[src/rtl/toggle_clk_meter.sv]
// Measures the period of a slow asynchronous toggle clock in clk cycles and flags stalls.
// Optional glitch filter between synchronizer and edge detect: define GLITCH_FILT_EN.
module toggle_clk_meter #(
  parameter int CNT_W       = 27,
  parameter int TIMEOUT     = 100_000_000,
  parameter int SYNC_STAGES = 2,
  parameter int FILT_LEN    = 4
) (
  input  logic             clk,
  input  logic             rst,
  input  logic             clk_in,
  input  logic             enable,
  output logic             edge_pulse,
  output logic [CNT_W-1:0] period,
  output logic             period_valid,
  output logic             timeout,
  output logic [1:0]       state
);

  typedef enum logic [1:0] {
    S_IDLE  = 2'd0,
    S_ARM   = 2'd1,
    S_MEAS  = 2'd2,
    S_STALL = 2'd3
  } state_e;

  localparam logic [CNT_W-1:0] TIMEOUT_C    = CNT_W'(TIMEOUT);
  localparam logic [CNT_W-1:0] TIMEOUT_M1_C = CNT_W'(TIMEOUT - 1);

  if (SYNC_STAGES < 2 || FILT_LEN < 1 || TIMEOUT < 2 ||
      longint'(TIMEOUT) >= (longint'(1) << CNT_W)) begin : g_param_check
    $error("toggle_clk_meter: illegal parameter combination");
  end

  logic [SYNC_STAGES-1:0] sync_q, sync_d;
  logic                   lvl;
  logic                   lvl_prev_q, lvl_prev_d;
  logic                   rise;
  state_e                 state_q, state_d;
  logic [CNT_W-1:0]       cnt_q, cnt_d, cnt_inc;
  logic [CNT_W-1:0]       period_q, period_d;
  logic                   edge_pulse_q, edge_pulse_d;
  logic                   period_valid_q, period_valid_d;
  logic                   timeout_q, timeout_d;

  assign sync_d     = {sync_q[SYNC_STAGES-2:0], clk_in};
  assign lvl_prev_d = lvl;
  assign rise       = lvl & ~lvl_prev_q;

`ifdef GLITCH_FILT_EN
  localparam int FC_W = $clog2(FILT_LEN + 1);

  logic [FC_W-1:0] filt_cnt_q, filt_cnt_d;
  logic            filt_lvl_q, filt_lvl_d;

  // The filtered level follows the synced input only after FILT_LEN consecutive
  // disagreeing samples; any agreeing sample restarts the count.
  always_comb begin
    filt_lvl_d = filt_lvl_q;
    filt_cnt_d = '0;
    if (sync_q[SYNC_STAGES-1] != filt_lvl_q) begin
      if (filt_cnt_q == FC_W'(FILT_LEN - 1)) begin
        filt_lvl_d = sync_q[SYNC_STAGES-1];
      end else begin
        filt_cnt_d = filt_cnt_q + 1'b1;
      end
    end
  end

  always_ff @(posedge clk) begin
    if (rst) begin
      filt_cnt_q <= '0;
      filt_lvl_q <= 1'b0;
    end else begin
      filt_cnt_q <= filt_cnt_d;
      filt_lvl_q <= filt_lvl_d;
    end
  end

  assign lvl = filt_lvl_q;
`else
  assign lvl = sync_q[SYNC_STAGES-1];
`endif

  // NOTE: reset is synchronous, so it lives inside the clocked branch; every
  // flop uses <= so all of them see pre-edge values of each other.
  always_ff @(posedge clk) begin
    if (rst) begin
      sync_q         <= '0;
      lvl_prev_q     <= 1'b0;
      state_q        <= S_IDLE;
      cnt_q          <= '0;
      period_q       <= '0;
      edge_pulse_q   <= 1'b0;
      period_valid_q <= 1'b0;
      timeout_q      <= 1'b0;
    end else begin
      sync_q         <= sync_d;
      lvl_prev_q     <= lvl_prev_d;
      state_q        <= state_d;
      cnt_q          <= cnt_d;
      period_q       <= period_d;
      edge_pulse_q   <= edge_pulse_d;
      period_valid_q <= period_valid_d;
      timeout_q      <= timeout_d;
    end
  end

  // Disable wins over everything; a rise wins over the timeout condition.
  always_comb begin
    state_d = state_q;
    if (!enable) begin
      state_d = S_IDLE;
    end else begin
      unique case (state_q)
        S_IDLE:        state_d = S_ARM;
        S_ARM, S_MEAS: begin
          if (rise)                       state_d = S_MEAS;
          else if (cnt_q == TIMEOUT_M1_C) state_d = S_STALL;
        end
        S_STALL:       if (rise) state_d = S_MEAS;
        default:       state_d = S_IDLE;
      endcase
    end
  end

  assign cnt_inc = (cnt_q == TIMEOUT_C) ? cnt_q : cnt_q + 1'b1;

  // NOTE: every signal gets a default before the case so no path leaves it
  // unassigned, which would otherwise infer a latch.
  always_comb begin
    cnt_d          = cnt_q;
    period_d       = period_q;
    period_valid_d = 1'b0;
    edge_pulse_d   = rise;
    timeout_d      = (state_d == S_STALL);
    if (!enable) begin
      cnt_d = '0;
    end else begin
      unique case (state_q)
        S_IDLE:  cnt_d = '0;
        S_ARM:   cnt_d = rise ? CNT_W'(1) : cnt_inc;
        S_MEAS: begin
          if (rise) begin
            period_d       = cnt_q;
            period_valid_d = 1'b1;
            cnt_d          = CNT_W'(1);
          end else begin
            cnt_d = cnt_inc;
          end
        end
        // The stalled interval is discarded: restart counting without a report.
        S_STALL: if (rise) cnt_d = CNT_W'(1);
        default: cnt_d = '0;
      endcase
    end
  end

  assign edge_pulse   = edge_pulse_q;
  assign period       = period_q;
  assign period_valid = period_valid_q;
  assign timeout      = timeout_q;
  assign state        = state_q;

endmodule
[config.mk]
export PLATFORM = asap7
export DESIGN_NAME = toggle_clk_meter
export DESIGN_NICKNAME = d
export VERILOG_FILES = /design/src/rtl/toggle_clk_meter.sv
export SDC_FILE = /design/constraint.sdc
export NUM_CORES = 1
export LEC_CHECK = 0
export CAP_MARGIN = 20
export CELL_PAD_IN_SITES_DETAIL_PLACEMENT = 1
export CELL_PAD_IN_SITES_GLOBAL_PLACEMENT = 1
export CORE_MARGIN = 1
export CORE_UTILIZATION = 45
export CORNER = BC
export CTS_CLUSTER_DIAMETER = 30
export DETAILED_ROUTE_END_ITERATION = 7
export DONT_BUFFER_PORTS = 1
export PLACE_DENSITY = 0.78
export SETUP_SLACK_MARGIN = 10.0
export SLEW_MARGIN = 20
export SYNTH_ARGS = -nofsm -noshare
export SYNTH_HDL_FRONTEND = slang
export SYNTH_SLANG_ARGS = --single-unit
[constraint.sdc]
# times in ps, capacitances in fF
create_clock -name clk -period 260 [get_ports clk]
set_clock_uncertainty 5 [all_clocks]
set_input_delay 13 -clock clk [delete_from_list [all_inputs] [get_ports clk]]
set_output_delay 13 -clock clk [all_outputs]
set_load 1 [all_outputs]
# Word level (Yosys, flattened, before mapping)
# Index checks and enable logic that the tools add are counted.
[op_classes]
n_addsub = 1
eq_ne = 8
muxes = 10
n_bitwise = 4
reduce_logical = 6
[op_table]
columns = ["op", "count"]
rows = [
  ["27-bit two-way mux", 3],
  ["27-bit one-hot mux with 3 select lines", 1],
  ["27-bit == test (second input constant)", 2],
  ["27-bit by 1-bit adder with 27-bit output (second input constant)", 1],
  ["2-bit two-way mux", 4],
  ["2-bit == test (second input constant)", 3],
  ["2-bit one-hot mux with 3 select lines", 1],
  ["2-bit OR reduction", 2],
  ["3-bit != test (second input constant)", 1],
  ["1-bit NOT", 3],
  ["3-bit AND reduction", 1],
  ["3-bit OR reduction", 1],
  ["2-bit by 1-bit == test with 1-bit output (second input constant)", 1],
  ["2-bit logical NOT", 1],
  ["2-bit != test (second input constant)", 1],
  ["2-bit AND reduction", 1],
  ["1-bit bitwise AND", 1],
  ["1-bit two-way mux", 1],
]
[word_totals]
reg_bits = 62
wordCells = 37

# Depth between registers and ports, before layout
# Gate-level depths: netlist of the first run.
[depth]
word_depth = 6
mapped_depth = 8
depth_no_buf = 6

# Worst setup path after synthesis of the first run
# No wires, ideal clock.
[synth_timing]
kind = "register to register"
startpoint = "reg cnt_q[3]"
endpoint = "reg cnt_q[20]"
setup_time_ps = 15.0
arrival_ps = 233.6
required_time_ps = 240.0
slack_ps = 6.3
stages_incl_launch_ff = 7
n_path_buf = 0
synth_period_minus_slack_ps = 253.7
cell_sequence = "DFFHQNx1 OR5x1 OR5x1 OR3x2 OR5x1 XOR2x2 AND2x2"
[synth_via]
elab_chain_cells = 4
elab_cells_between_ends = 7
[synth_rtl]
columns = ["item", "line", "text"]
rows = [
  ["start, declared", "40", "logic [CNT_W-1:0] cnt_q, cnt_d, cnt_inc;"],
  ["start signal, assigned", "101", "cnt_q <= cnt_d;"],
  ["27-bit by 1-bit adder with 27-bit output", "127", "assign cnt_inc = (cnt_q == TIMEOUT_C) ? cnt_q : cnt_q + 1'b1;"],
  ["27-bit two-way mux", "127", ""],
  ["27-bit two-way mux", "142, 144", ""],
  ["27-bit one-hot mux with 3 select lines", "140", "unique case (state_q)"],
]
# Several ways; a longest one is shown, not always the timed one. The select of a mux whose other input is x is not followed.
# A chain may end at the register's enable or synchronous reset.

# Final worst setup path of the first run
[layout_timing]
startpoint = "reg cnt_q[4]"
endpoint = "reg cnt_q[20]"
# Same word-level chain as after synthesis.

==> results of run 1 <==
worst min path at each step:
stage           start                      end  cells past startpoint
4_1_cts        enable  period_valid$_SDFF_PP0_                      4
5_1_grt        clk_in     sync_q[0]$_SDFF_PP0_                      5
2_1_floorplan     rst     sync_q[1]$_SDFF_PP0_                      1
3_5_place_dp      rst     sync_q[1]$_SDFF_PP0_                      1
6_report       clk_in     sync_q[0]$_SDFF_PP0_                      5
3_3_place_gp      rst     sync_q[1]$_SDFF_PP0_                      1
area by class of cell:
cell class / count / area, um2 / area share (%)
Timing Repair Buffer: 29 / 2.39 / 5.30
Inverter: 47 / 2.07 / 4.59
Sequential cell: 62 / 18.1 / 40.1
Clock buffer: 13 / 1.63 / 3.62
Multi-Input combinational cell: 178 / 18.7 / 41.4
Clock inverter: 3 / 0.248 / 0.550
Tap cell: 68 / 1.98 / 4.40
report_power, final:
group,leakage [uW],switching [uW],total (uW),internal (uW)
Clock,0.00153,138,299,161
Sequential,0.0103,1.05,359,358
Combinational,0.0195,12.5,21.3,8.80
stage by stage:
stage	area, um2	instances	power [uW]
2_1_floorplan	40.2	304	389
3_3_place_gp	42.2	370	390
3_5_place_dp	42.2	370	390
4_1_cts	45.0	399	682
5_1_grt	45.1	400	695
6_report	45.1	400	679
worst max-delay path, cell delays in order, from the launching register on:
cell and delay, ps:
DFFHQNx1 41, OR5x1 46, OR5x1 35, OR3x2 32
OR5x1 35, XOR2x2 25, AND2x2 14
routing by layer:
| metal | part of all wire (%) | vias up | GRT usage, % | wire length [um] |
|---|---|---|---|---|
| M1 | - | 1058 | - | - |
| M2 | 45 | 1413 | 16.0 | 310 |
| M3 | 44 | 120 | 11.9 | 304 |
| M4 | 8.4 | 22 | 3.04 | 58 |
| M5 | 2.2 | 0 | 1.93 | 15 |
| M6 | 0 | 0 | 0 | 0 |
| M7 | 0 | - | 0 | 0 |
kinds of logic (layout without fill, tap and decap cells):
logic type,after synthesis,count (layout)
AND/OR/NAND/NOR,113,113
adder cells (fa/ha/maj),2,2
flip-flops,62,62
buffers and inverters,64,92
AO/OA/AOI/OAI,53,53
XOR/XNOR,10,10
cells in the final DEF, fill, tap and decap left out, drive strengths merged:
master	netlist	routed
AND2	16	16
AND3	14	14
AND4	3	3
AND5	1	1
AO21	7	7
AOI21	3	3
AOI211	1	1
BUF	17	42
DFFHQN	62	62
INV	47	50
MAJ	2	2
NAND2	36	36
NAND3	1	1
NOR2	3	3
NOR3	1	1
OA21	1	1
OA211	31	31
OAI21	10	10
OR2	8	8
OR3	14	14
OR4	11	11
OR5	5	5
XNOR2	3	3
XOR2	7	7
registers in the layout, summed over array words and instances, names as in the netlist:
signal and flops:
cnt_q 27, period 27, state 2, sync_q 2
edge_pulse 1, lvl_prev_q 1, period_valid 1, timeout 1
==> impl_metrics.toml, run 1 <==
[drt]
wl_per_cell_um = 1.72
via_per_inst = 6.53
wl_um = 688
drt_iter0_drc = 68
drc = 0
ant_nets = 0
drt-pass1-iter-count = 2
via_count = 2613

[placement]
hpwl_um = 503
io_buffers = 0
gp_congestion = 0.509
pre_cts_ws_ps = 15.9

[clock_network]
clockBufferDepth = 2
cts_made_buffers = 9
cts_max_level = 3
cts_tree = "built"
cts.sinks = 62
postCtsSetupBuffers = 0
insertion_delay_ps = 46
root_buffer = "BUFx2"
path_clk_slew_ps = 26
postCtsHoldBufs = 13
cts.repair.resized = 0

[worst_setup_path]
critPathLaunchType = "flip-flop"
timing.rr.start = "cnt_q[4]$_SDFFE_PP0P_"
ff2ff_path_depth = 6
reg2reg_setup_slack_ps = 17
cp-startpoint = "cnt_q[4]$_SDFFE_PP0P_"
crit_type = "flip-flop to flip-flop"
crit_arrival_ps = 276
worst_setup_path_end_kind = "flip-flop"
crit_fanout = 6
required_ps = 294
reg2reg_to = "cnt_q[20]$_SDFFE_PP0P_"
crit_path_end = "cnt_q[20]$_SDFFE_PP0P_"

[run]
max_cap_violations = 0

[power]
power-per-cell-area_nw_per_um2 = 15100
leakage_uw = 0.0313
irDropWorstVdd_v = 0.00414

[logic_synthesis]
synth_ff_type = "DFFHQNx1"
synth_common_cells = "DFFHQNx1, INVx1, NAND2x1"
yosysMostFrequentCell = "DFFHQNx1"
synth_area_leader_cell = "DFFHQNx1"
syn_avg_cell_area_um2 = 0.132
synthesis.nets = 308
syn-cell-area_um2 = 40.2
postSynth.asyncResetShare_pct = 0
synthAdderAreaFrac_pct = 0.653
synth-simple-area-share_pct = 26.8
ys_warn_count = 1
synth_compound_area_share_pct = 15.0
syn_inst = 304
synth-xor-area-share_pct = 4.03
synth_area_leaders = "DFFHQNx1, OA211x2, NAND2x1, INVx1, AND2x2"
synth_top_area_share_pct = 45.0
ys_seq_area_share_pct = 45.0
synth_cell_type_count = 33
synth_comb_area_leader = "simple AND/OR/NAND/NOR gates"
ys_seq_elements = 62

[floorplanning]
die_area_um2 = 131
fp-row-count = 34
core_um2 = 86.3
die_h_um = 11.5
die_x_um = 11.5
io_pins = 36
start_util_pct = 46.6

[global_route]
grt_usage_pct = 6.67
grt_pass1_wl_um = 1140
grt_max_degree = 51
grt_pass1_vias = 2436
overflow = 0

[timing]
grt_setup_unrepaired = "no"
maxSlewViolCount = 0
holdWs_ps = 8.12
slew_headroom_pct = 62.0
tns_ps = 0
max_clock_freq_ghz = 4.12
finalHoldViolations = 0
layout_setup_ws_ps = 17.4
tightest_slew_ps = 121
min_period_ps = 243
period_share_pct = 93.3
setup_viol = 0

[layout]
final_util_pct = 52.3
fillCellCount = 594
diodes = 0
layout-area-overhead-vs-synth_pct = 12.2
drive_gt1_share_pct = 38.9
fin_nets = 331

[outcome]
status = "complete, no violations"

[worst_hold_path]
hold_class = "input port to flip-flop"
Note: power is estimated with default switching activity, not from simulation.
==> run 2: changes to the inputs <==
- clock period: 260 -> 215 ps (I/O delays scaled with it)
==> impl_metrics.toml, run 2 (synthesis gave the netlist of run 1 again) <==
[outcome]
status = "finished, violations left"
failed_checks = "negative setup slack"

[worst_hold_path]
hold_depth = 4
min_to = "state[0]$_SDFF_PP0_"
hold_path.startpoint = "enable"
hold_class = "input port to flip-flop"

[timing]
max_clock_freq_ghz = 4.44
tns_ps = -40.5
layout_setup_ws_ps = -10.4
maxSlewViolCount = 0
tightest_slew_ps = 51.6
finalHoldViolations = 0
slew_headroom_pct = 83.9
min_period_ps = 225
period_share_pct = 105
holdWs_ps = 1.61
grt_setup_unrepaired = "yes"
setup_viol = 8

[drt]
routed.top_layer = "M5"
wl_per_cell_um = 1.84
ant_nets = 0
drt_iter0_drc = 74
via_count = 2772
via_per_inst = 6.49
wl_um = 786
wl_m3_um = 372
drt-pass1-iter-count = 4
dr_wl_m4_um = 74
m2Wirelength_um = 325
drc = 0

[layout]
layout-area-overhead-vs-synth_pct = 19.3
diodes = 0
fin_nets = 359
fin_cells = 427
drive_gt1_share_pct = 43.7
final_common_cell = "DFFHQNx1"
layout_common_cells = "DFFHQNx1, INVx1, BUFx3, NAND2x1, OA211x2"

[worst_setup_path]
crit_buf_inv = 0
ff2ff_path_depth = 6
reg2reg_to = "cnt_q[25]$_SDFFE_PP0P_"
cp_slowest_cell = "DFFHQNx1"
reg2reg_setup_slack_ps = -10
critPathLaunchType = "flip-flop"
cp_num_cells = 6
required_ps = 247
timing.rr.start = "cnt_q[0]$_SDFFE_PP0P_"
cpLargestDelayFamily = "simple AND/OR/NAND/NOR gates"
crit_arrival_ps = 258
crit_top_cell = "OR5x1"
path_cells = "OR5x1 -> OR5x1 -> OR4x2 -> OR3x1 -> XNOR2x2 -> AND2x4"
crit_type = "flip-flop to flip-flop"
crit_fanout = 5
cpPeakStageDelay_ps = 41
worst_setup_path_end_kind = "flip-flop"

[power]
clkPwrFrac_pct = 46.1
seqPwrFrac_pct = 50.8
p_sw_share_pct = 20.8
p_comb_share_pct = 3.1
finalPower_uw = 855
switchingPower_uw = 178
internal_power_uw = 677
power-per-cell-area_nw_per_um2 = 17800
irDropWorstVdd_v = 0.00460
leakage_uw = 0.0361

[floorplanning]
die_area_um2 = 131
fp-row-count = 34
die_x_um = 11.5
start_util_pct = 46.6
die_h_um = 11.5
core_um2 = 86.3
io_pins = 36

[clock_network]
cts_tree = "built"
insertion_delay_ps = 46
cts_max_level = 3
root_buffer = "BUFx2"
cts.sinks = 62
clockBufferDepth = 2
path_clk_slew_ps = 24
cts_made_buffers = 9

[global_route]
grt_usage_pct = 7.41
grt_pass1_vias = 2638
grt_pass1_wl_um = 1260
overflow = 0
grt_max_degree = 30

[run]
max_cap_violations = 0

[placement]
dp_cells = 392
gp_congestion = 0.526
hpwl_um = 565
io_buffers = 0
pre_cts_ws_ps = -10.4
## run 2: cell count changes in the layout (fill, tap and decap cells not counted), moves of 2 or more
cell    previous run  this run
INVx3              2         0
BUFx6f             1         5
BUFx3             14        38
BUFx4f             0         2
## run 2: metal layers
layer  GRT usage [%]  vias up
M1                 -     1113
M3              14.5      137
M6                 0        0
M7                 0        -
M5              1.74        0
M4              2.95       26
M2              16.9     1496
## run 2: how the worst max path moves through the flow
stage | start | end | slack [ps]
after floorplan | cnt_q[0]$_SDFFE_PP0P_ | cnt_q[20]$_SDFFE_PP0P_ | -27
after global placement | cnt_q[4]$_SDFFE_PP0P_ | cnt_q[20]$_SDFFE_PP0P_ | -8
after detailed placement | cnt_q[4]$_SDFFE_PP0P_ | cnt_q[20]$_SDFFE_PP0P_ | -10
after CTS | cnt_q[4]$_SDFFE_PP0P_ | cnt_q[25]$_SDFFE_PP0P_ | -8
after global routing | cnt_q[0]$_SDFFE_PP0P_ | cnt_q[25]$_SDFFE_PP0P_ | -13
final | cnt_q[0]$_SDFFE_PP0P_ | cnt_q[25]$_SDFFE_PP0P_ | -10
## run 2: power by group through the flow
stage	Sequential (uW)	Combinational (uW)	Clock (uW)
2_1_floorplan	452	19.0	0
3_3_place_gp	452	20.4	0
3_5_place_dp	452	20.7	0
4_1_cts	434	26.5	397
5_1_grt	435	27.9	412
6_report	434	26.6	394
## run 2: layout make-up
class	instances	area (um2)
repair buffers	57	5.07
multi-input cells	178	18.7
clock buffers	15	2.03
well taps	68	1.98
flip-flops and latches	62	18.1
inverters	47	2.08
fillers	615	38.3
## run 2: per-stage QoR
stage | util (%) | instance area (um2)
floorplan | - | 40.3
global placement | 51.2 | 44.1
detailed placement | 51.2 | 44.1
CTS | 55.2 | 47.6
global route | 55.6 | 47.9
finish | 55.6 | 47.9
## run 2: tightest hold or removal path, stage by stage
cell and delay [ps]:
BUFx2 10, BUFx2 15, NAND2x1 19, AOI21x1 9
## run 2: repair_timing
item	4_1_cts	5_1_grt
hold buffers	14	0
pin swaps	17	21
gates resized for setup	4	1
endpoints found under the setup margin	15	21
setup buffers	3	3
cloned	0	0
hold endpoints to repair	14	0
==> run 3: changes to the inputs <==
- SKIP_CTS_REPAIR_TIMING: default -> 1
==> impl_metrics.toml, run 3 (synthesis gave the netlist of run 1 again) <==
[worst_setup_path]
crit_type = "flip-flop to flip-flop"
crit_top_cell = "OR5x1"
crit_path_end = "cnt_q[25]$_SDFFE_PP0P_"
crit_arrival_ps = 258
ff2ff_path_depth = 6
required_ps = 247
crit_fanout = 5
cpPeakStageDelay_ps = 41
path_cells = "OR5x1 -> OR5x1 -> OR4x2 -> OR3x1 -> XNOR2x2 -> AND2x4"
crit_buf_inv = 0
timing.rr.start = "cnt_q[0]$_SDFFE_PP0P_"
cp_num_cells = 6
reg2reg_to = "cnt_q[25]$_SDFFE_PP0P_"
reg2reg_setup_slack_ps = -11
cp_slowest_cell = "DFFHQNx1"
critPathLaunchType = "flip-flop"
cpLargestDelayFamily = "simple AND/OR/NAND/NOR gates"
worst_setup_path_end_kind = "flip-flop"
cp-startpoint = "cnt_q[0]$_SDFFE_PP0P_"

[global_route]
grt_max_degree = 30
grt_usage_pct = 7.20
grt_pass1_vias = 2538
overflow = 0
grt_pass1_wl_um = 1230

[timing]
holdWs_ps = 2.00
finalHoldViolations = 0
min_period_ps = 226
max_clock_freq_ghz = 4.42
tns_ps = -48.4
maxSlewViolCount = 0
grt_setup_unrepaired = "yes"
period_share_pct = 105
layout_setup_ws_ps = -11.1
setup_viol = 9
tightest_slew_ps = 52.9
slew_headroom_pct = 83.5

[floorplanning]
io_pins = 36
core_um2 = 86.3
die_area_um2 = 131
fp-row-count = 34
die_h_um = 11.5
die_x_um = 11.5
start_util_pct = 46.6

[clock_network]
cts_tree = "built"
cts_max_level = 3
root_buffer = "BUFx2"
clockBufferDepth = 2
cts_made_buffers = 9
path_clk_slew_ps = 24
insertion_delay_ps = 46
cts.sinks = 62

[layout]
final_area_um2 = 47.9
fin_nets = 358
diodes = 0
final_common_cell = "DFFHQNx1"
drive_gt1_share_pct = 43.6
layout_common_cells = "DFFHQNx1, INVx1, BUFx3, NAND2x1, OA211x2"
layout-area-overhead-vs-synth_pct = 19.0

[outcome]
failed_checks = "negative setup slack"
status = "finished, violations left"

[drt]
ant_nets = 0
drt_iter0_drc = 87
via_count = 2737
wl_um = 793
via_per_inst = 6.42
wl_per_cell_um = 1.86
drc = 0
drt-pass1-iter-count = 4

[power]
leakage_uw = 0.0359
finalPower_uw = 856
power-per-cell-area_nw_per_um2 = 17900
irDropWorstVdd_v = 0.00525

[placement]
hpwl_um = 565
dpl_cell_area_um2 = 44.1
io_buffers = 0
gp_congestion = 0.526

[run]
max_cap_violations = 0

[worst_hold_path]
hold_class = "input port to flip-flop"
## run 3: cell count changes in the layout (fill, tap and decap cells not counted)
cell and delta:
BUFx3 -1
## run 3: area by class of cell
cell class / instances / area [um2]
tap: 68 / 1.98
clock buffer: 15 / 2.03
timing repair buffer: 56 / 4.99
inverter: 47 / 2.08
sequential: 62 / 18.1
multi-input combinational: 178 / 18.7
fill: 618 / 38.4
## run 3: worst min-delay path by stage
stage	startpoint	end	slack, ps	cells past startpoint
after floorplan	rst	sync_q[1]$_SDFF_PP0_	1	1
final	enable	state[0]$_SDFF_PP0_	2	4
after detailed placement	rst	sync_q[1]$_SDFF_PP0_	2	1
after CTS	rst	sync_q[1]$_SDFF_PP0_	-49	1
after global routing	enable	state[0]$_SDFF_PP0_	0.6	4
after global placement	rst	sync_q[1]$_SDFF_PP0_	2	1
## run 3: per-layer routing
metal	routed length, um	track usage (%)	vias up
M6	0	0	0
M7	0	0	-
M5	16	1.74	0
M4	68	3.10	23
M2	333	16.6	1478
M1	-	-	1111
M3	375	13.8	125
## run 3: where the power goes
group / leakage (uW) / switching [uW] / internal (uW)
Sequential: 0.0103 / 1.33 / 433
Combinational: 0.0240 / 15.4 / 11.2
Clock: 0.00171 / 162 / 233
Total: 0.0359 / 179 / 677
## run 3: tightest hold or removal path, cell delays in order
cell	delay, ps
BUFx2	10
BUFx2	15
NAND2x1	20
AOI21x1	9
## run 3: stage by stage
step	worst slack, ps	cells	util (%)
after detailed placement	-10.4	392	51.2
after global placement	-8.39	392	51.2
after floorplan	-27.5	304	-
final	-11.1	426	55.5
after CTS	-8.18	407	53.5
after global routing	-14.7	426	55.5
